This run uses the IHP SG13G2 PDK with a modified .lib file. The gates' delay, capacitance and power values were changed, so the results differ from those of the original IHP SG13G2. The other PDK files (.lef, .gds, wire RC) are unchanged.

<file path="src/rtl/axi4_mem_master_if.sv">
// Bundles the core request/response and AXI4 channel signals of axi4_mem_master.
// The master modport is the block itself; the slave modport is the core plus AXI RAM side.
interface axi4_mem_master_if #(
  parameter int ADDR_W = 32,
  parameter int DATA_W = 64
);
  logic                  req_valid;
  logic                  req_ready;
  logic                  req_wen;
  logic [ADDR_W-1:0]     req_addr;
  logic [DATA_W-1:0]     req_wdata;
  logic [DATA_W/8-1:0]   req_wstrb;

  logic                  resp_valid;
  logic [DATA_W-1:0]     resp_rdata;
  logic                  resp_err;

  logic [ADDR_W-1:0]     axi_awaddr;
  logic                  axi_awvalid;
  logic                  axi_awready;
  logic [DATA_W-1:0]     axi_wdata;
  logic [DATA_W/8-1:0]   axi_wstrb;
  logic                  axi_wvalid;
  logic                  axi_wready;
  logic                  axi_bvalid;
  logic [ADDR_W-1:0]     axi_araddr;
  logic                  axi_arvalid;
  logic                  axi_arready;
  logic [DATA_W-1:0]     axi_rdata;

  modport master (
    input  req_valid, req_wen, req_addr, req_wdata, req_wstrb,
    output req_ready,
    output resp_valid, resp_rdata, resp_err,
    output axi_awaddr, axi_awvalid,
    input  axi_awready,
    output axi_wdata, axi_wstrb, axi_wvalid,
    input  axi_wready,
    input  axi_bvalid,
    output axi_araddr, axi_arvalid,
    input  axi_arready,
    input  axi_rdata
  );

  modport slave (
    output req_valid, req_wen, req_addr, req_wdata, req_wstrb,
    input  req_ready,
    input  resp_valid, resp_rdata, resp_err,
    input  axi_awaddr, axi_awvalid,
    output axi_awready,
    input  axi_wdata, axi_wstrb, axi_wvalid,
    output axi_wready,
    output axi_bvalid,
    input  axi_araddr, axi_arvalid,
    output axi_arready,
    output axi_rdata
  );
endinterface

</file>
<file path="src/rtl/axi4_mem_master.sv">
// Single-outstanding AXI4 initiator between the core memory stage and the AXI4 RAM.
// Define AXI_MASTER_TIMEOUT_EN to add a watchdog that aborts stalled transactions with resp_err.
module axi4_mem_master #(
  parameter int ADDR_W         = 32,
  parameter int DATA_W         = 64,
  parameter int TIMEOUT_CYCLES = 255
) (
  input  logic                clock,
  input  logic                reset,
  axi4_mem_master_if.master   bus
);

  localparam int STRB_W = DATA_W / 8;

  if (TIMEOUT_CYCLES < 1 || TIMEOUT_CYCLES > 65535) begin : g_bad_timeout
    $error("axi4_mem_master: TIMEOUT_CYCLES must be in 1..65535");
  end

  typedef enum logic [2:0] {
    IDLE,
    RD_ADDR,
    RD_DATA,
    WR,
    WR_RESP,
    RESP
  } state_t;

  state_t              state;
  state_t              state_next;

  logic [ADDR_W-1:0]   addr_q;
  logic [DATA_W-1:0]   wdata_q;
  logic [STRB_W-1:0]   wstrb_q;
  logic [DATA_W-1:0]   rdata_q;
  logic                aw_done;
  logic                w_done;

  logic                accept;
  logic                awvalid;
  logic                wvalid;
  logic                aw_fire;
  logic                w_fire;
  logic                aw_all;
  logic                w_all;
  logic                timed_out;

  assign accept  = (state == IDLE) && bus.req_valid;
  assign awvalid = (state == WR) && !aw_done;
  assign wvalid  = (state == WR) && !w_done;
  assign aw_fire = awvalid && bus.axi_awready;
  assign w_fire  = wvalid && bus.axi_wready;
  // A channel counts as finished if it completed earlier or is completing right now.
  assign aw_all  = aw_done || aw_fire;
  assign w_all   = w_done || w_fire;

  assign bus.req_ready   = (state == IDLE);
  assign bus.resp_valid  = (state == RESP);
  assign bus.resp_rdata  = rdata_q;
  assign bus.axi_arvalid = (state == RD_ADDR);
  assign bus.axi_araddr  = addr_q;
  assign bus.axi_awvalid = awvalid;
  assign bus.axi_awaddr  = addr_q;
  assign bus.axi_wvalid  = wvalid;
  assign bus.axi_wdata   = wdata_q;
  assign bus.axi_wstrb   = wstrb_q;

`ifdef AXI_MASTER_TIMEOUT_EN
  localparam logic [15:0] TIMEOUT_LIM = 16'(TIMEOUT_CYCLES);

  logic [15:0] timer;
  logic        counting;
  logic        err_q;

  assign counting      = (state == RD_ADDR) || (state == WR) || (state == WR_RESP);
  assign timed_out     = counting && (timer == TIMEOUT_LIM);
  assign bus.resp_err  = err_q;

  // Watchdog restarts on every state change so each wait phase gets the full budget.
  always_ff @(posedge clock or posedge reset) begin
    if (reset) begin
      timer <= '0;
    end else if (state_next != state) begin
      timer <= '0;
    end else if (counting) begin
      timer <= timer + 16'd1;
    end
  end

  always_ff @(posedge clock or posedge reset) begin
    if (reset) begin
      err_q <= 1'b0;
    end else if (accept) begin
      err_q <= 1'b0;
    end else if (timed_out) begin
      err_q <= 1'b1;
    end
  end
`else
  assign timed_out    = 1'b0;
  assign bus.resp_err = 1'b0;
`endif

  always_ff @(posedge clock or posedge reset) begin
    if (reset) begin
      state <= IDLE;
    end else begin
      state <= state_next;
    end
  end

  // bvalid is only honoured once both AW and W have handshaken, possibly in that same cycle.
  always_comb begin
    state_next = state;
    case (state)
      IDLE: begin
        if (bus.req_valid) begin
          state_next = bus.req_wen ? WR : RD_ADDR;
        end
      end
      RD_ADDR: begin
        if (bus.axi_arready) begin
          state_next = RD_DATA;
        end else if (timed_out) begin
          state_next = RESP;
        end
      end
      RD_DATA: begin
        state_next = RESP;
      end
      WR: begin
        if (aw_all && w_all) begin
          state_next = bus.axi_bvalid ? RESP : WR_RESP;
        end else if (timed_out) begin
          state_next = RESP;
        end
      end
      WR_RESP: begin
        if (bus.axi_bvalid || timed_out) begin
          state_next = RESP;
        end
      end
      RESP: begin
        state_next = IDLE;
      end
      default: begin
        state_next = IDLE;
      end
    endcase
  end

  always_ff @(posedge clock or posedge reset) begin
    if (reset) begin
      addr_q  <= '0;
      wdata_q <= '0;
      wstrb_q <= '0;
    end else if (accept) begin
      addr_q  <= bus.req_addr;
      wdata_q <= bus.req_wdata;
      wstrb_q <= bus.req_wstrb;
    end
  end

  always_ff @(posedge clock or posedge reset) begin
    if (reset) begin
      aw_done <= 1'b0;
      w_done  <= 1'b0;
    end else if (accept) begin
      aw_done <= 1'b0;
      w_done  <= 1'b0;
    end else if (state == WR) begin
      aw_done <= aw_all;
      w_done  <= w_all;
    end
  end

  // Load data persists across stores; an aborted transaction returns zero data.
  always_ff @(posedge clock or posedge reset) begin
    if (reset) begin
      rdata_q <= '0;
    end else if (state == RD_DATA) begin
      rdata_q <= bus.axi_rdata;
    end else if (timed_out) begin
      rdata_q <= '0;
    end
  end

endmodule

</file>
<file path="src/flat_wrapper.sv">
// flat-port wrapper written by rule: the top's interface ports become plain ports
module axi4_mem_master_flat 
#(
  parameter int ADDR_W         = 32,
  parameter int DATA_W         = 64,
  parameter int TIMEOUT_CYCLES = 255
)
  (clock, reset, bus_req_valid, bus_req_wen, bus_req_addr, bus_req_wdata, bus_req_wstrb, bus_req_ready, bus_resp_valid, bus_resp_rdata, bus_resp_err, bus_axi_awaddr, bus_axi_awvalid, bus_axi_awready, bus_axi_wdata, bus_axi_wstrb, bus_axi_wvalid, bus_axi_wready, bus_axi_bvalid, bus_axi_araddr, bus_axi_arvalid, bus_axi_arready, bus_axi_rdata);
  axi4_mem_master_if #(.ADDR_W(ADDR_W), .DATA_W(DATA_W)) bus_i ();
  input  logic clock;
  input  logic reset;
  input wire logic [$bits(bus_i.req_valid)-1:0] bus_req_valid;
  input wire logic [$bits(bus_i.req_wen)-1:0] bus_req_wen;
  input wire logic [$bits(bus_i.req_addr)-1:0] bus_req_addr;
  input wire logic [$bits(bus_i.req_wdata)-1:0] bus_req_wdata;
  input wire logic [$bits(bus_i.req_wstrb)-1:0] bus_req_wstrb;
  output wire logic [$bits(bus_i.req_ready)-1:0] bus_req_ready;
  output wire logic [$bits(bus_i.resp_valid)-1:0] bus_resp_valid;
  output wire logic [$bits(bus_i.resp_rdata)-1:0] bus_resp_rdata;
  output wire logic [$bits(bus_i.resp_err)-1:0] bus_resp_err;
  output wire logic [$bits(bus_i.axi_awaddr)-1:0] bus_axi_awaddr;
  output wire logic [$bits(bus_i.axi_awvalid)-1:0] bus_axi_awvalid;
  input wire logic [$bits(bus_i.axi_awready)-1:0] bus_axi_awready;
  output wire logic [$bits(bus_i.axi_wdata)-1:0] bus_axi_wdata;
  output wire logic [$bits(bus_i.axi_wstrb)-1:0] bus_axi_wstrb;
  output wire logic [$bits(bus_i.axi_wvalid)-1:0] bus_axi_wvalid;
  input wire logic [$bits(bus_i.axi_wready)-1:0] bus_axi_wready;
  input wire logic [$bits(bus_i.axi_bvalid)-1:0] bus_axi_bvalid;
  output wire logic [$bits(bus_i.axi_araddr)-1:0] bus_axi_araddr;
  output wire logic [$bits(bus_i.axi_arvalid)-1:0] bus_axi_arvalid;
  input wire logic [$bits(bus_i.axi_arready)-1:0] bus_axi_arready;
  input wire logic [$bits(bus_i.axi_rdata)-1:0] bus_axi_rdata;
  assign bus_i.req_valid = bus_req_valid;
  assign bus_i.req_wen = bus_req_wen;
  assign bus_i.req_addr = bus_req_addr;
  assign bus_i.req_wdata = bus_req_wdata;
  assign bus_i.req_wstrb = bus_req_wstrb;
  assign bus_req_ready = bus_i.req_ready;
  assign bus_resp_valid = bus_i.resp_valid;
  assign bus_resp_rdata = bus_i.resp_rdata;
  assign bus_resp_err = bus_i.resp_err;
  assign bus_axi_awaddr = bus_i.axi_awaddr;
  assign bus_axi_awvalid = bus_i.axi_awvalid;
  assign bus_i.axi_awready = bus_axi_awready;
  assign bus_axi_wdata = bus_i.axi_wdata;
  assign bus_axi_wstrb = bus_i.axi_wstrb;
  assign bus_axi_wvalid = bus_i.axi_wvalid;
  assign bus_i.axi_wready = bus_axi_wready;
  assign bus_i.axi_bvalid = bus_axi_bvalid;
  assign bus_axi_araddr = bus_i.axi_araddr;
  assign bus_axi_arvalid = bus_i.axi_arvalid;
  assign bus_i.axi_arready = bus_axi_arready;
  assign bus_i.axi_rdata = bus_axi_rdata;
  axi4_mem_master #(.ADDR_W(ADDR_W), .DATA_W(DATA_W), .TIMEOUT_CYCLES(TIMEOUT_CYCLES)) u_core (.clock(clock), .reset(reset), .bus(bus_i));
endmodule
</file>
<file path="config.mk">
export PLATFORM = ihp-sg13g2
export DESIGN_NAME = axi4_mem_master_flat
export DESIGN_NICKNAME = d
export VERILOG_FILES = /design/src/rtl/axi4_mem_master_if.sv /design/src/rtl/axi4_mem_master.sv /design/src/flat_wrapper.sv
export SDC_FILE = /design/constraint.sdc
export NUM_CORES = 1
export LEC_CHECK = 0
export BUFFER_PORTS_ARGS = -buffer_cell sg13g2_buf_2
export CAP_MARGIN = 20
export CORE_MARGIN = 25
export CORE_UTILIZATION = 51
export DETAILED_ROUTE_END_ITERATION = 7
export LIB_FILES = /design/modified/sg13g2_stdcell_typ_1p20V_25C.lib
export PLACE_DENSITY = 0.88
export SKIP_CTS_REPAIR_TIMING = 1
export SYNTH_ARGS = -nofsm -noshare
export SYNTH_HDL_FRONTEND = slang
export SYNTH_SLANG_ARGS = --single-unit
</file>
<file path="constraint.sdc">
create_clock -name clock -period 8.56 [get_ports clock]
set_input_delay 0.856 -clock clock [delete_from_list [all_inputs] [get_ports clock]]
set_output_delay 0.856 -clock clock [all_outputs]
set_load 0.01 [all_outputs]
</file>
<file path="ihp-sg13g2_excerpts/config.mk">
# Some lines of ihp-sg13g2/config.mk
# The design's config.mk overrides what is set with ?=.
export DONT_USE_CELLS += \
sg13g2_lgcp_1 \
sg13g2_sighold \
sg13g2_slgcp_1 \
sg13g2_dfrbp_2
export MIN_ROUTING_LAYER    ?= Metal2
export MAX_ROUTING_LAYER    ?= Metal5
</file>
<file path="ihp-sg13g2_excerpts/tech.lef">
# Some lines of ihp-sg13g2/lef/sg13g2_tech.lef
LAYER Metal2
  TYPE ROUTING ;
  DIRECTION VERTICAL ;
  PITCH 0.48 ;
  WIDTH 0.20 ;
END Metal2
LAYER Metal3
  TYPE ROUTING ;
  DIRECTION HORIZONTAL ;
  PITCH 0.42 ;
  WIDTH 0.20 ;
END Metal3
LAYER Metal4
  TYPE ROUTING ;
  DIRECTION VERTICAL ;
  PITCH 0.48 ;
  WIDTH 0.20 ;
END Metal4
LAYER Metal5
  TYPE ROUTING ;
  DIRECTION HORIZONTAL ;
  PITCH 0.42 ;
  WIDTH 0.20 ;
END Metal5
# Some lines of ihp-sg13g2/lef/sg13g2_stdcell.lef
SITE CoreSite
  CLASS CORE ;
  SIZE 0.48 BY 3.78 ;
END CoreSite
</file>
<file path="ihp-sg13g2_excerpts/setRC.tcl">
# Some lines of ihp-sg13g2/setRC.tcl
# kohm/um and pF/um, for estimates until the routed wires are extracted.
set_layer_rc -layer Metal2 -resistance 2.53519E-03 -capacitance 1.69121E-04
set_layer_rc -layer Metal3 -resistance 1.54329E-03 -capacitance 1.82832E-04
set_layer_rc -layer Metal4 -resistance 6.31424E-04 -capacitance 1.66454E-04
set_layer_rc -layer Metal5 -resistance 6.84051E-04 -capacitance 8.57431E-05
set_wire_rc -signal -resistance 2.07259E-03 -capacitance 1.73072E-04
set_wire_rc -clock -resistance 2.48603E-03 -capacitance 1.44812E-04
</file>
<file path="ihp-sg13g2_excerpts/modified/cells.lib">
/* Modified .lib (not the original IHP SG13G2 values) */
/* An excerpt, not the whole library; the values are the modified ones that the flow read. Cells:
   for some kinds of gate, the type with the most instances after synthesis of run 1. Some cells of
   the worst setup path after layout of run 1 are included. Delay tables are given for some arcs of
   that path, cut to the rows and columns near its slews and loads. Of an arc's conditions, only
   those that set its delay on the path are kept. Further tables are examples, with their first few
   index points only. Other cells, attributes and tables are omitted. */
/* /design/modified/sg13g2_stdcell_typ_1p20V_25C.lib (modified) */
library (sg13g2_stdcell_typ_1p20V_25C) {
  delay_model : table_lookup;
  capacitive_load_unit (1,pf);
  leakage_power_unit : "1pW";
  time_unit : "1ns";
  voltage_unit : "1V";
  nom_voltage : 1.2;
  power_lut_template (POWER_7x7ds1) {
    variable_1 : input_transition_time;
    variable_2 : total_output_net_capacitance;
  }
  lu_table_template (TIMING_DELAY_7x7ds1) {
    variable_1 : input_net_transition;
    variable_2 : total_output_net_capacitance;
  }
  power_lut_template (passive_POWER_7x1ds1) {
    variable_1 : input_transition_time;
  }
  cell (sg13g2_a21o_1) {
    area : 12.7008;
    cell_leakage_power : 159.879;
    pin (X) {
      direction : "output";
      function : "((A1*A2)+B1)";
      timing () {
        related_pin : "A1";
        timing_sense : positive_unate;
        timing_type : combinational;
        cell_rise (TIMING_DELAY_7x7ds1) {
          index_1 ("0.0186, 0.0966, 0.174");
          index_2 ("0.001, 0.0234");
          values ( \
            "0.0702688, 0.13177", \
            "0.101479, 0.163089", \
            "0.123598, 0.186185" \
          );
        }
      }
    }
    pin (A1) {
      direction : "input";
      capacitance : 0.00260888;
    }
    pin (A2) {
      direction : "input";
      capacitance : 0.00269505;
    }
    pin (B1) {
      direction : "input";
      capacitance : 0.00252636;
    }
  }
  cell (sg13g2_and2_1) {
    area : 9.072;
    cell_leakage_power : 116.969;
    pin (X) {
      direction : "output";
      function : "(A*B)";
      timing () {
        related_pin : "A";
        timing_sense : positive_unate;
        timing_type : combinational;
        cell_rise (TIMING_DELAY_7x7ds1) {
          index_1 ("0.0186, 0.0966");
          index_2 ("0.001, 0.0234");
          values ( \
            "0.0729272, 0.14859", \
            "0.108336, 0.18507" \
          );
        }
      }
    }
    pin (A) {
      direction : "input";
      capacitance : 0.00200862;
    }
    pin (B) {
      direction : "input";
      capacitance : 0.00200353;
    }
  }
  cell (sg13g2_buf_1) {
    area : 7.2576;
    cell_leakage_power : 82.7377;
    pin (X) {
      direction : "output";
      function : "A";
      timing () {
        related_pin : "A";
        timing_sense : positive_unate;
        timing_type : combinational;
        cell_rise (TIMING_DELAY_7x7ds1) {
          index_1 ("0.0186, 0.0966, 0.174");
          index_2 ("0.0234, 0.039, 0.0648, 0.108");
          values ( \
            "0.0887925, 0.122346, 0.177731, 0.270246", \
            "0.114906, 0.148514, 0.203811, 0.296468", \
            "0.1315, 0.165044, 0.220435, 0.312968" \
          );
        }
      }
      internal_power () {
        related_pin : "A";
        rise_power (POWER_7x7ds1) {
          index_1 ("0.0186, 0.0966");
          index_2 ("0.001, 0.0234");
          values ( \
            "0.00628586, 0.00673686", \
            "0.00598735, 0.00635702" \
          );
        }
      }
    }
    pin (A) {
      direction : "input";
      capacitance : 0.00210495;
    }
  }
  cell (sg13g2_buf_2) {
    area : 9.072;
    pin (X) {
      direction : "output";
      function : "A";
      timing () {
        related_pin : "A";
        timing_sense : positive_unate;
        timing_type : combinational;
        cell_fall (TIMING_DELAY_7x7ds1) {
          index_1 ("0.0186, 0.0966");
          index_2 ("0.001, 0.0468, 0.078");
          values ( \
            "0.0470067, 0.0943774, 0.121434", \
            "0.0749431, 0.123315, 0.150436" \
          );
        }
      }
    }
    pin (A) {
      direction : "input";
      capacitance : 0.00243591;
    }
  }
  cell (sg13g2_dfrbpq_1) {
    area : 48.9888;
    cell_leakage_power : 444.149;
    pin (Q) {
      direction : "output";
      function : "IQ";
      timing () {
        related_pin : "CLK";
        timing_sense : non_unate;
        timing_type : rising_edge;
        cell_rise (TIMING_DELAY_7x7ds1) {
          index_1 ("0.0186, 0.0966");
          index_2 ("0.001, 0.0234, 0.039");
          values ( \
            "0.131302, 0.186107, 0.222492", \
            "0.162862, 0.21815, 0.254633" \
          );
        }
      }
    }
    pin (CLK) {
      direction : "input";
      capacitance : 0.00221574;
      internal_power () {
        rise_power (passive_POWER_7x1ds1) {
          index_1 ("0.0186, 0.0966");
          values ( \
            "0.0141399, 0.0136454" \
          );
        }
      }
    }
    pin (D) {
      direction : "input";
      capacitance : 0.0011357;
    }
    pin (RESET_B) {
      direction : "input";
      capacitance : 0.00406933;
    }
    ff (IQ,IQN) {
      clear : "RESET_B'";
      clocked_on : "CLK";
      next_state : "D";
    }
  }
  cell (sg13g2_inv_1) {
    area : 5.4432;
    cell_leakage_power : 50.4026;
    pin (Y) {
      direction : "output";
      function : "!(A)";
      timing () {
        related_pin : "A";
        timing_sense : negative_unate;
        timing_type : combinational;
        cell_rise (TIMING_DELAY_7x7ds1) {
          index_1 ("0.0186, 0.0966, 0.174");
          index_2 ("0.001, 0.0234");
          values ( \
            "0.0269398, 0.111215", \
            "0.0521818, 0.166866", \
            "0.0647917, 0.210949" \
          );
        }
      }
    }
    pin (A) {
      direction : "input";
      capacitance : 0.00266673;
    }
  }
  cell (sg13g2_mux2_1) {
    area : 18.144;
    cell_leakage_power : 253.729;
    pin (X) {
      direction : "output";
      function : "(!S*A0)+(S*A1)";
      timing () {
        related_pin : "S";
        timing_sense : negative_unate;
        timing_type : combinational;
        when : "(A0 * !A1)";
        cell_fall (TIMING_DELAY_7x7ds1) {
          index_1 ("0.174, 0.3294");
          index_2 ("0.001, 0.0234");
          values ( \
            "0.272505, 0.365406", \
            "0.315533, 0.408566" \
          );
        }
      }
      internal_power () {
        related_pin : "S";
        rise_power (POWER_7x7ds1) {
          index_1 ("0.0186, 0.0966");
          index_2 ("0.001, 0.0234");
          values ( \
            "0.0114367, 0.0119163", \
            "0.0113216, 0.0117769" \
          );
        }
      }
    }
    pin (A0) {
      direction : "input";
      capacitance : 0.00291958;
    }
    pin (A1) {
      direction : "input";
      capacitance : 0.00302884;
    }
    pin (S) {
      direction : "input";
      capacitance : 0.00530283;
    }
  }
  cell (sg13g2_nand2_1) {
    area : 7.2576;
    pin (Y) {
      direction : "output";
      function : "!(A*B)";
      timing () {
        related_pin : "A";
        timing_sense : negative_unate;
        timing_type : combinational;
        cell_rise (TIMING_DELAY_7x7ds1) {
          index_1 ("0.0186, 0.0966");
          index_2 ("0.0234, 0.039");
          values ( \
            "0.067751, 0.101475", \
            "0.10102, 0.135947" \
          );
        }
      }
    }
    pin (A) {
      direction : "input";
      capacitance : 0.0026262;
    }
    pin (B) {
      direction : "input";
      capacitance : 0.00271009;
    }
  }
  cell (sg13g2_nand2b_1) {
    area : 9.072;
    cell_leakage_power : 123.473;
    pin (Y) {
      direction : "output";
      function : "!(!A_N*B)";
    }
    pin (A_N) {
      direction : "input";
      capacitance : 0.00204038;
    }
    pin (B) {
      direction : "input";
      capacitance : 0.00275309;
    }
  }
  cell (sg13g2_nor2_1) {
    area : 7.2576;
    cell_leakage_power : 73.8019;
    pin (Y) {
      direction : "output";
      function : "!(A+B)";
      timing () {
        related_pin : "A";
        timing_sense : negative_unate;
        timing_type : combinational;
        cell_rise (TIMING_DELAY_7x7ds1) {
          index_1 ("0.0186, 0.0966, 0.174");
          index_2 ("0.001, 0.0234, 0.039");
          values ( \
            "0.0616634, 0.254188, 0.386163", \
            "0.0964476, 0.299939, 0.432358", \
            "0.115348, 0.339858, 0.473966" \
          );
        }
      }
    }
    pin (A) {
      direction : "input";
      capacitance : 0.0031319;
    }
    pin (B) {
      direction : "input";
      capacitance : 0.00300663;
    }
  }
  cell (sg13g2_o21ai_1) {
    area : 9.072;
    cell_leakage_power : 119.042;
    pin (Y) {
      direction : "output";
      function : "!((A1+A2)*B1)";
      timing () {
        related_pin : "A1";
        timing_sense : negative_unate;
        timing_type : combinational;
        cell_rise (TIMING_DELAY_7x7ds1) {
          index_1 ("0.0186, 0.0966");
          index_2 ("0.001, 0.0234, 0.039");
          values ( \
            "0.05481, 0.183374, 0.271407", \
            "0.0781856, 0.209946, 0.298211" \
          );
        }
      }
    }
    pin (A1) {
      direction : "input";
      capacitance : 0.00401214;
    }
    pin (A2) {
      direction : "input";
      capacitance : 0.00397531;
    }
    pin (B1) {
      direction : "input";
      capacitance : 0.00381946;
    }
  }
  cell (sg13g2_or2_1) {
    area : 9.072;
    cell_leakage_power : 142.47;
    pin (X) {
      direction : "output";
      function : "(A+B)";
      timing () {
        related_pin : "A";
        timing_sense : positive_unate;
        timing_type : combinational;
        cell_rise (TIMING_DELAY_7x7ds1) {
          index_1 ("0.0186, 0.0966, 0.174");
          index_2 ("0.001, 0.0234");
          values ( \
            "0.060876, 0.132128", \
            "0.101013, 0.17283", \
            "0.126897, 0.199653" \
          );
        }
      }
    }
    pin (A) {
      direction : "input";
      capacitance : 0.00229594;
    }
    pin (B) {
      direction : "input";
      capacitance : 0.00213632;
    }
  }
  cell (sg13g2_tielo) {
    area : 7.2576;
    cell_leakage_power : 93.1353;
    pin (L_LO) {
      direction : "output";
      function : "0";
    }
  }
}
</file>
(results with the modified .lib)
* Yosys cells after proc, flatten, opt, wreduce, memory -nomap -nowiden
Cells that the tools add are included.
** Storage, ports and cells
- Bits in registers :: 173
- Output and inout bits :: 206
** Operators by class
- Eq/ne operators :: 9
- Multiplexer cells :: 12
- Reductions and logical operators :: 13
** Operators by type and width (number)
- $mux W64 :: 1
- $pmux W3 S5 :: 1
- $mux W3 :: 4
- $eq A3 B2 Y1 const B :: 2
- $eq A3 B3 Y1 const B :: 2
- $logic_and A1 B1 Y1 :: 6
- $ne A2 B2 Y1 const B :: 3
- $mux W1 :: 5
- $reduce_and A4 Y1 :: 1
- $eq A3 B1 Y1 const B :: 1
- $logic_not A3 Y1 :: 1
- $logic_not A1 Y1 :: 2
- $logic_or A1 B1 Y1 :: 2
- $mux W2 :: 1
- $ne A2 B1 Y1 const B :: 1
- $reduce_bool A2 Y1 :: 1

* Logic depth before layout (Yosys ltp)
Gate-level depths: netlist of run 1.
- Depth in word-level cells :: 7
- Mapped depth :: 7
- Mapped depth without buffers :: 3

* Worst setup path after synthesis of run 1
OpenSTA, ideal clock, no wires.
- Kind :: register to output
- Start point :: register u_core.state[1]
- End point :: output port bus_axi_awvalid
- Arrival :: 583 ps
- Required time :: 7704 ps
- Slack :: 7121 ps
- Cell stages (with the launch flop) :: 5
- Path buffers :: 1
- Cells stage by stage :: dfrbpq_1 buf_8 nor2b_1 nand2_1 nor2_1
** Between the ends
- Longest elaborated chain between the ends :: 2
** RTL lines
- start, declared :: RTL line axi4_mem_master.sv:28 : state_t state;
- start signal, assigned :: RTL line axi4_mem_master.sv:107 : state <= state_next;
- $eq A3 B2 Y1 :: RTL line axi4_mem_master.sv:48 : assign awvalid = (state == WR) && !aw_done;
- $logic_and A1 B1 Y1 :: RTL line axi4_mem_master.sv:48
- end, declared :: RTL line flat_wrapper.sv:22 : output wire logic [$bits(bus_i.axi_awvalid)-1:0] bus_axi_awvalid;
No other way between the ends.

* Worst setup path after layout of run 1
- Start point :: input port bus_req_valid
- End point :: register u_core.wdata_q[54], in the netlist u_core.bus.axi_wdata[54]
** Between the ends
- Longest elaborated chain between the ends :: 1
** RTL lines
- start, declared :: RTL line flat_wrapper.sv:12 : input wire logic [$bits(bus_i.req_valid)-1:0] bus_req_valid;
- $logic_and A1 B1 Y1 :: RTL line axi4_mem_master.sv:47 : assign accept = (state == IDLE) && bus.req_valid;
- end signal, assigned :: RTL line axi4_mem_master.sv:158 : wdata_q <= bus.req_wdata;
- end, declared :: RTL line axi4_mem_master.sv:32 : logic [DATA_W-1:0] wdata_q;
No other way between the ends.
A chain may end at the register's enable or synchronous reset.

* Use of the excerpt's cells after synthesis of run 1
** Cells by type
- dfrbpq_1 :: number 173, area 8475.1 sq um
- mux2_1 :: number 169, area 3066.3 sq um
- buf_1 :: number 34, area 246.8 sq um
- nor2_1 :: number 8, area 58.1 sq um
- inv_1 :: number 5, area 27.2 sq um
- a21o_1 :: number 4, area 50.8 sq um
- o21ai_1 :: number 3, area 27.2 sq um
- nand2b_1 :: number 2, area 18.1 sq um
- nand2_1 :: number 2, area 14.5 sq um
- and2_1 :: number 1, area 9.1 sq um
- or2_1 :: number 1, area 9.1 sq um
- tielo :: number 1, area 7.3 sq um
- other types (10) :: number 33, area 703.9 sq um
- total :: number 436, area 12713.5 sq um

* Slew, load and delay along the final worst setup path of run 1
With extracted wires. A load is pins plus wire; the timer also models wire resistance, so a delay can differ from the table's value at that load.
** Launch
- Kind :: input to register
- Arrival at the input port :: 0.8560 ns
** Arc by arc
- buf_2 :: pins A->X, edges fall->fall, input wire delay 0.0001 ns, input slew 0.0002 ns, load capacitance 0.0229 pF, arc delay 0.0627 ns
- nand2_1 :: pins A->Y, edges fall->rise, input wire delay 0.0003 ns, input slew 0.0358 ns, load capacitance 0.0368 pF, arc delay 0.1040 ns
- buf_1 :: pins A->X, edges rise->rise, input wire delay 0.0005 ns, input slew 0.1253 ns, load capacitance 0.0339 pF, arc delay 0.1432 ns
- buf_1 :: pins A->X, edges rise->rise, input wire delay 0.0006 ns, input slew 0.1108 ns, load capacitance 0.0397 pF, arc delay 0.1529 ns
- buf_1 :: pins A->X, edges rise->rise, input wire delay 0.0004 ns, input slew 0.1287 ns, load capacitance 0.0431 pF, arc delay 0.1637 ns
- buf_1 :: pins A->X, edges rise->rise, input wire delay 0.0008 ns, input slew 0.1391 ns, load capacitance 0.0432 pF, arc delay 0.1658 ns
- buf_1 :: pins A->X, edges rise->rise, input wire delay 0.0006 ns, input slew 0.1396 ns, load capacitance 0.0314 pF, arc delay 0.1411 ns
- buf_1 :: pins A->X, edges rise->rise, input wire delay 0.0002 ns, input slew 0.1033 ns, load capacitance 0.0272 pF, arc delay 0.1244 ns
- buf_1 :: pins A->X, edges rise->rise, input wire delay 0.0001 ns, input slew 0.0901 ns, load capacitance 0.0354 pF, arc delay 0.1385 ns
- buf_1 :: pins A->X, edges rise->rise, input wire delay 0.0002 ns, input slew 0.1154 ns, load capacitance 0.0552 pF, arc delay 0.1866 ns
- mux2_1 :: pins S->X, edges rise->fall, input wire delay 0.0010 ns, input slew 0.1763 ns, load capacitance 0.0062 pF, arc delay 0.2945 ns
** At the end point
- Arrival :: 2.5380 ns
- Required time :: 8.7134 ns
- Slack :: 6.1754 ns

(results with the modified .lib)
==> flow_summary.yaml, run 1 <==
floorplan:
  well_tap_count: 0
  die_area_um2: 43220
  die_h_um: 207.9
  dieWidth_um: 207.9
  io_pins: 382
  core_area_um2: 24400
  start_util_pct: 52.10
  rows: 41
logic_synthesis:
  yosys_warnings: 1
  yosysTopAreaCellShare_pct: 66.66
  postSynthCellCount: 436
  synth_cell_types: 22
  synthesis.nets: 612
  synthTopCellsByArea: "dfrbpq_1, mux2_1, buf_16"
  synth_top_area_cell: "dfrbpq_1"
  ys_seq_area_share_pct: 66.66
  synth_area_per_cell_um2: 29.16
  synth_area_um2: 12710
  synth_seq_cells: 173
clocking:
  clk_latency_ns: 0.27
  path_clk_slew_ns: 0.02
  ctsLongestPathBuffers: 3
  cts-root-buf: "buf_8"
  clock-sinks: 173
  cts_tree: "built"
  htreeDepth: 5
  cts_buffers: 49
layout:
  antenna_cells: 0
  final-seq-area_um2: 8475
  syn_to_final_growth_pct: 36.42
  n_fill_cell: 941
  final_cell_mix: "buf_2, dfrbpq_1, mux2_1"
  layout-drive-gt1-share_pct: 50.51
  mostFrequentLayoutCell: "buf_2"
  multi_input_area_um2: 3373
  layout.nets: 1042
timing:
  finalSetupViolations: 0
  fin_setup_tns_ns: 0
  final_max_slew_viol_count: 0
  hold_slack_ns: 0.3173
  worst_pin_slew_ns: 0.7085
  period_share_pct: 27.86
  relSlewSlack_pct: 71.75
  rsz0062_at_grt: "no"
  drv_fanout: 1
  fmax_ghz: 0.4194
  fin_crit_ns: 2.385
  skew_ns: 0.005060
  hold_viol_final: 0
placed_design:
  gp_congestion: 0.6156
  numPortBuffers: 380
  post-dp-hpwl_um: 27830
run:
  maxCapViolations: 0
route:
  drc: 0
  wl_per_cell_um: 37.71
  vias: 4870
  via_per_inst: 5.553
  drt-total-wl_um: 33080
  drt-initial-drc-count: 242
  firstDrtPassIters: 5
  antenna_left: 0
pwr:
  ir_drop_mv: 3.360
  leakagePower_nw: 801.4
  power.density_nw_per_um2: 247.3
global_routing:
  track_usage_pct: 9.882
  grt-ovfl-total: 0
  grt_max_degree: 17
  grt_pass1_wl_um: 46160
  antenna_found_initial: 0
  grt_pass1_vias: 5498
outcome:
  run_status: "finished, violations left"
  violations: "fanout limit"
setup_path:
  cp.arrival_ns: 2.54
  path_class: "in2reg"
  start_kind: "input pin"
  worstRegToRegCells: 7
  endpoint_kind: "flip-flop"
  crit_path_max_fanout: 8
  worstPathRequired_ns: 8.71
hold_path:
  hold_path_depth: 1
  hold_class: "reg2reg"
cell type report:
class	instances	share of cell area [%]
Sequential cell	173	48.87
Timing Repair Buffer	434	22.14
Multi-Input combinational cell	202	19.45
Clock buffer	62	9.352
Inverter	5	0.1569
Tie cell	1	0.04185
cell families (layout without fill, tap and decap cells):
logic type	count (synthesis)	count (layout)	synth area share, %
compound gates	11	11	0.9131
buf+inv	60	501	6.750
flops	173	173	66.66
mux	169	169	24.12
other cells	1	1	0.05709
simple gates	22	22	1.499
stage by stage:
| stage | area, um2 | total power, mW | cells | util [%] | setup WS (ns) |
|---|---|---|---|---|---|
| after floorplan | 12710 | 2.985 | 436 | - | 4.530 |
| after CTS | 17340 | 4.307 | 877 | 71.08 | 6.171 |
| after global placement | 15720 | 3.390 | 815 | 64.43 | 5.982 |
| final | 17340 | 4.289 | 877 | 71.08 | 6.175 |
| after global routing | 17340 | 4.433 | 877 | 71.08 | 6.040 |
| after detailed placement | 15720 | 3.432 | 815 | 64.43 | 5.914 |
cells in the mapped netlist:
| cell type | instances |
|---|---|
| a21oi_1 | 3 |
| nand2b_1 | 2 |
| buf_8 | 7 |
| nand3_1 | 1 |
| inv_1 | 5 |
| a21o_1 | 4 |
| nor2_1 | 8 |
| buf_1 | 34 |
| a22oi_1 | 1 |
| and2_1 | 1 |
| o21ai_1 | 3 |
| nor3_1 | 2 |
| buf_16 | 7 |
| or2_1 | 1 |
| nor4_1 | 1 |
| nor2b_1 | 3 |
| dfrbpq_1 | 173 |
| tielo | 1 |
| buf_4 | 7 |
| mux2_1 | 169 |
| nor3_2 | 1 |
| nand2_1 | 2 |
worst max-delay path: stages:
cell	delay (ns)
buf_2	0.06
nand2_1	0.10
buf_1	0.14
buf_1	0.15
buf_1	0.16
buf_1	0.17
buf_1	0.14
buf_1	0.12
buf_1	0.14
buf_1	0.19
mux2_1	0.29
registers in the layout, indices dropped and copies added, names as in the netlist:
signal / flops
u_core.aw_done: 1
u_core.bus.axi_araddr: 32
u_core.bus.axi_wdata: 64
u_core.bus.axi_wstrb: 8
u_core.bus.resp_rdata: 64
u_core.state: 3
u_core.w_done: 1
final timing paths:
path	start	endpoint	slack [ns]
setup / recovery	bus_req_valid	u_core.bus.axi_wdata[54]$_DFFE_PP0P_	6.18
hold / removal	u_core.bus.axi_wdata[61]$_DFFE_PP0P_	u_core.bus.axi_wdata[61]$_DFFE_PP0P_	0.32
setup reg to reg	u_core.state[1]$_DFFE_PP0P_	u_core.bus.resp_rdata[45]$_DFFE_PP0P_	6.47
hold reg to reg	u_core.bus.axi_wdata[61]$_DFFE_PP0P_	u_core.bus.axi_wdata[61]$_DFFE_PP0P_	0.32
max in group asynchronous	reset	u_core.bus.resp_rdata[16]$_DFFE_PP0P_	6.97
min in group asynchronous	reset	u_core.bus.axi_araddr[19]$_DFFE_PP0P_	0.93
power breakdown:
part           internal [mW]  switching, mW
combinational          0.684          0.440
sequential              2.13          0.167
clock                  0.638          0.229
layer usage:
| metal | track usage [%] | wire (um) | part of all wire, % | vias up |
|---|---|---|---|---|
| Metal5 | 0 | 0 | 0 | - |
| Metal4 | 0.1855 | 499 | 1.5 | 0 |
| Metal3 | 16.19 | 15350 | 46 | 60 |
| Metal2 | 24.00 | 17220 | 52 | 2299 |
| Metal1 | - | - | - | 2511 |
No activity file was read; power rests on OpenSTA's default activity.
==> inputs of run 2 (changes only) <==
ABC_AREA = 1   (was not set)
CORE_UTILIZATION = 44   (was 51)
PLACE_DENSITY = 0.79   (was 0.88)
clock period = 2 ns   (was 8.56 ns; I/O delays follow)
(results with the modified .lib)
==> flow_summary.yaml, run 2 <==
logic_synthesis:
  synthesis.nets: 984
  postSynthCellCount: 808
  yosys_warnings: 1
  synth_top_area_cell: "dfrbpq_1"
  yosysTopAreaCellShare_pct: 61.25
  ys_seq_area_share_pct: 61.25
  synth_area_um2: 13840
  synth_seq_cells: 173
  synth_flop_cell: "dfrbpq_1"
  synth_cell_types: 15
  synth_area_per_cell_um2: 17.12
  yosysMostFrequentCell: "inv_1"
  synthTopCellsByArea: "dfrbpq_1, o21ai_1, nand2_1"
  synth_common_cells: "inv_1, nand2_1, dfrbpq_1, o21ai_1, buf_1"
global_routing:
  gr-usage-metal3_pct: 15.50
  busiest_layer: "Metal2"
  grt_pass1_vias: 6644
  grt_pass1_wl_um: 49830
  track_usage_pct: 8.725
  metal4_usage_pct: 0.1274
  grt-ovfl-total: 0
  antenna_found_initial: 0
  grt_max_degree: 17
  grtUsagemetal2_pct: 19.66
setup_path:
  r2r_slack_ns: 0.77
  critPathLaunch: "u_core.state[2]$_DFFE_PP0P_"
  crit_end: "u_core.bus.axi_araddr[31]$_DFFE_PP0P_"
  endpoint_kind: "flip-flop"
  r2r_end: "u_core.bus.axi_araddr[31]$_DFFE_PP0P_"
  start_kind: "flip-flop"
  worstRegToRegCells: 10
  worstPathRequired_ns: 2.15
  cp.arrival_ns: 1.38
  path_class: "reg2reg"
  reg2reg_from: "u_core.state[2]$_DFFE_PP0P_"
  crit_path_max_fanout: 8
clocking:
  cts-root-buf: "buf_8"
  ctsLongestPathBuffers: 3
  htreeDepth: 5
  cts_buffers: 49
  clk_latency_ns: 0.26
  path_clk_slew_ns: 0.02
  cts_tree: "built"
  clock-sinks: 173
route:
  vias: 6456
  wl_per_cell_um: 27.65
  route.metal3.wl_um: 17290
  antenna_left: 0
  wl_metal2_um: 17150
  via_per_inst: 5.100
  metal4_length_um: 472
  drt-total-wl_um: 35000
  drt-initial-drc-count: 319
  drc: 0
  firstDrtPassIters: 4
layout:
  fin_util_pct: 59.53
  layout-drive-gt1-share_pct: 35.31
  final_cell_mix: "buf_2, inv_1, nand2_1"
  antenna_cells: 0
  mostFrequentLayoutCell: "buf_2"
  stdcell_count: 1266
  fin_area_um2: 18290
  layout.nets: 1431
  syn_to_final_growth_pct: 32.15
timing:
  final_max_slew_viol_count: 0
  relSlewSlack_pct: 90.58
  fin_setup_tns_ns: 0
  fmax_ghz: 0.8134
  skew_ns: 0.005495
  rsz0062_at_grt: "no"
  hold_slack_ns: 0.09145
  fin_crit_ns: 1.229
  period_share_pct: 61.47
  fin_ws_ns: 0.7706
  finalSetupViolations: 0
  drv_fanout: 1
  worst_pin_slew_ns: 0.2363
  hold_viol_final: 0
outcome:
  violations: "fanout limit"
  run_status: "finished, violations left"
floorplan:
  well_tap_count: 0
  rows: 46
  core_area_um2: 30710
  die_h_um: 227.3
  io_pins: 382
  start_util_pct: 45.05
  die_area_um2: 51680
  dieWidth_um: 227.3
placed_design:
  numPortBuffers: 380
  dp.cells: 1204
  place_ws_ns: 0.7764
  post-dp-hpwl_um: 29480
  gp_congestion: 0.6318
  dpl-instance-area_um2: 16660
run:
  maxCapViolations: 0
pwr:
  ir_drop_mv: 15.98
  power.density_nw_per_um2: 949.9
  p_total_mw: 17.37
  leakagePower_nw: 1277
hold_path:
  hold_class: "in2reg"
[run 2: cell count changes in the layout (fill, tap and decap cells not counted), moves of 8 or more]
cell     previous run  this run
nor2_1              8         0
nand3_1             1         9
mux2_1            169         0
nand2_1             2       183
buf_1              54        91
o21ai_1             3       171
inv_1               5       187
[run 2: layer usage]
metal	vias to the layer above	part of all wire [%]
Metal5	-	0.26
Metal4	2	1.3
Metal3	91	49
Metal2	2907	49
Metal1	3456	-
[run 2: worst max-delay path, stage by stage, from the launching register on]
cell and delay [ns]:
dfrbpq_1 0.15, inv_1 0.09, buf_1 0.13, nand2_2 0.07
inv_4 0.04, nand2_2 0.10, buf_1 0.13, buf_1 0.12
buf_1 0.10, buf_1 0.11, o21ai_1 0.08
[run 2: cell families (layout without fill, tap and decap cells)]
kind of cell / after synthesis / after routing / share of synthesized area [%]
compound gates: 171 / 171 / 11.21
buf+inv: 264 / 722 / 16.75
other cells: 1 / 1 / 0.05245
flops: 173 / 173 / 61.25
simple gates: 199 / 199 / 10.74
[run 2: worst min path at each step]
stage          depth (start not counted)  slack, ns                                 start                                    end
3_3_place_gp                           2       0.22  u_core.bus.axi_wdata[23]$_DFFE_PP0P_   u_core.bus.axi_wdata[23]$_DFFE_PP0P_
4_1_cts                                3       0.07                     bus_axi_rdata[35]  u_core.bus.resp_rdata[35]$_DFFE_PP0P_
3_5_place_dp                           2       0.23  u_core.bus.axi_wdata[42]$_DFFE_PP0P_   u_core.bus.axi_wdata[42]$_DFFE_PP0P_
6_report                               3       0.09                     bus_axi_rdata[40]  u_core.bus.resp_rdata[40]$_DFFE_PP0P_
2_1_floorplan                          2       0.24   u_core.bus.axi_wdata[0]$_DFFE_PP0P_    u_core.bus.axi_wdata[0]$_DFFE_PP0P_
5_1_grt                                3       0.07                      bus_req_addr[14]  u_core.bus.axi_araddr[14]$_DFFE_PP0P_
[run 2: final cells by class]
class | count | area, um2
Fill cell | 1568 | 12430
Sequential cell | 173 | 8475
Timing Repair Buffer | 471 | 4108
Multi-Input combinational cell | 370 | 3037
Clock buffer | 62 | 1622
Inverter | 189 | 1036
Tie cell | 1 | 7.258
[run 2: power breakdown]
group / switching (mW) / total [mW] / internal, mW
Sequential: 0.576 / 9.49 / 8.91
Combinational: 2.25 / 4.15 / 1.90
Clock: 0.999 / 3.73 / 2.73
==> inputs of run 3 (changes only) <==
ABC_AREA = 0   (was 1)
CORE_UTILIZATION = 42   (was 44)
PLACE_DENSITY = 0.77   (was 0.79)
clock period = 1 ns   (was 2 ns; I/O delays follow)
(results with the modified .lib)
==> flow_summary.yaml, run 3 (synthesized netlist as in run 1, its figures left out) <==
route:
  via_per_inst: 5.385
  wl_metal2_um: 17140
  wl_per_cell_um: 36.37
  route.metal3.wl_um: 15570
  drt-total-wl_um: 32990
  vias: 4884
  antenna_left: 0
  drc: 0
  firstDrtPassIters: 4
  metal4_length_um: 279
  drt-initial-drc-count: 196
clocking:
  path_clk_slew_ns: 0.02
  cts-root-buf: "buf_8"
  cts_tree: "built"
  clock-sinks: 173
  clk_latency_ns: 0.26
  ctsLongestPathBuffers: 3
  htreeDepth: 5
  cts_buffers: 49
hold_path:
  hold_path_depth: 3
  hold_class: "in2reg"
  holdPathEnd: "u_core.state[1]$_DFFE_PP0P_"
  min_from: "bus_req_valid"
global_routing:
  grt-ovfl-total: 0
  grt_max_degree: 17
  track_usage_pct: 8.396
  grt_pass1_vias: 5483
  antenna_found_initial: 0
  grt_pass1_wl_um: 46010
layout:
  antenna_cells: 0
  final_cell_mix: "buf_2, dfrbpq_1, mux2_1"
  syn_to_final_growth_pct: 41.94
  mostFrequentLayoutCell: "buf_2"
  stdcell_count: 907
  fin_area_um2: 18050
  layout-drive-gt1-share_pct: 53.91
  n_fill_cell: 1416
  layout.nets: 1072
floorplan:
  dieWidth_um: 224.0
  io_pins: 382
  die_area_um2: 50170
  start_util_pct: 43.13
  die_h_um: 224.0
  rows: 45
  well_tap_count: 0
  core_area_um2: 29470
pwr:
  power.density_nw_per_um2: 2073
  leakagePower_nw: 1212
  p_total_mw: 37.42
  ir_drop_mv: 22.90
setup_path:
  r2r_end: "u_core.bus.resp_rdata[40]$_DFFE_PP0P_"
  reg2reg_from: "u_core.state[2]$_DFFE_PP0P_"
  start_kind: "flip-flop"
  worstPathRequired_ns: 0.90
  worstRegToRegCells: 6
  r2r_slack_ns: 0.08
  crit_path_max_fanout: 4
  endpoint_kind: "output port"
  cp.arrival_ns: 0.89
  path_class: "reg2out"
timing:
  fin_crit_ns: 0.9908
  worst_pin_slew_ns: 0.2494
  rsz0062_at_grt: "yes"
  period_share_pct: 99.08
  hold_viol_final: 0
  skew_ns: 0.005111
  final_max_slew_viol_count: 0
  finalSetupViolations: 0
  drv_fanout: 1
  fin_ws_ns: 0.009225
  fin_setup_tns_ns: 0
  fmax_ghz: 1.009
  relSlewSlack_pct: 90.05
placed_design:
  post-dp-hpwl_um: 27350
  numPortBuffers: 380
  dp.cells: 831
  dpl-instance-area_um2: 16190
  place_ws_ns: -0.02275
  gp_congestion: 0.6083
run:
  maxCapViolations: 0
outcome:
  violations: "fanout limit"
  run_status: "finished, violations left"
## run 3: power by group
part           total (mW)  switching (mW)  internal [mW]
Combinational        10.4            3.84           6.57
Sequential           19.5            1.29           18.2
Clock                7.47            2.01           5.47
Total                37.4            7.14           30.3
## run 3: how the worst max path moves through the flow
stage / from / to / slack (ns) / cells after the start
final: u_core.state[1]$_DFFE_PP0P_ / bus_axi_wvalid / 0.009 / 5
after floorplan: u_core.state[1]$_DFFE_PP0P_ / u_core.bus.axi_wdata[10]$_DFFE_PP0P_ / 0.08 / 7
after detailed placement: u_core.state[0]$_DFFE_PP0P_ / u_core.bus.axi_araddr[17]$_DFFE_PP0P_ / -0.02 / 5
after global routing: u_core.state[1]$_DFFE_PP0P_ / bus_axi_wvalid / -0.06 / 5
after CTS: u_core.state[1]$_DFFE_PP0P_ / bus_axi_wvalid / -0.18 / 5
after global placement: u_core.state[0]$_DFFE_PP0P_ / u_core.bus.axi_araddr[19]$_DFFE_PP0P_ / 0.008 / 5
## run 3: layer usage
| layer | share of wire [%] | global-route usage (%) | up-vias |
|---|---|---|---|
| Metal1 | - | - | 2558 |
| Metal2 | 52 | 19.61 | 2290 |
| Metal3 | 47 | 14.47 | 36 |
| Metal4 | 0.85 | 0 | 0 |
| Metal5 | 0 | 0 | - |
## run 3: worst max-delay path, cell delays in order (launching register included)
cell	delay [ns]
dfrbpq_2	0.16
buf_8	0.06
nor2b_2	0.17
nand2_2	0.07
nor2_2	0.08
buf_2	0.08
## run 3: final cells by class
class / instances / area (um2) / share of cell area [%]
multi-input combinational: 202 / 3402 / 18.85
tie: 1 / 7.258 / 0.04022
timing repair buffer: 464 / 4498 / 24.92
sequential: 173 / 8477 / 46.97
clock buffer: 62 / 1622 / 8.989
inverter: 5 / 39.92 / 0.2212
## run 3: through the flow
step	utilization (%)	hold WS (ns)
after floorplan	-	0.1789
after CTS	60.43	-0.03829
after global placement	54.90	0.2442
after global routing	61.22	0.001110
after detailed placement	54.93	0.2496
final	61.22	0.02642
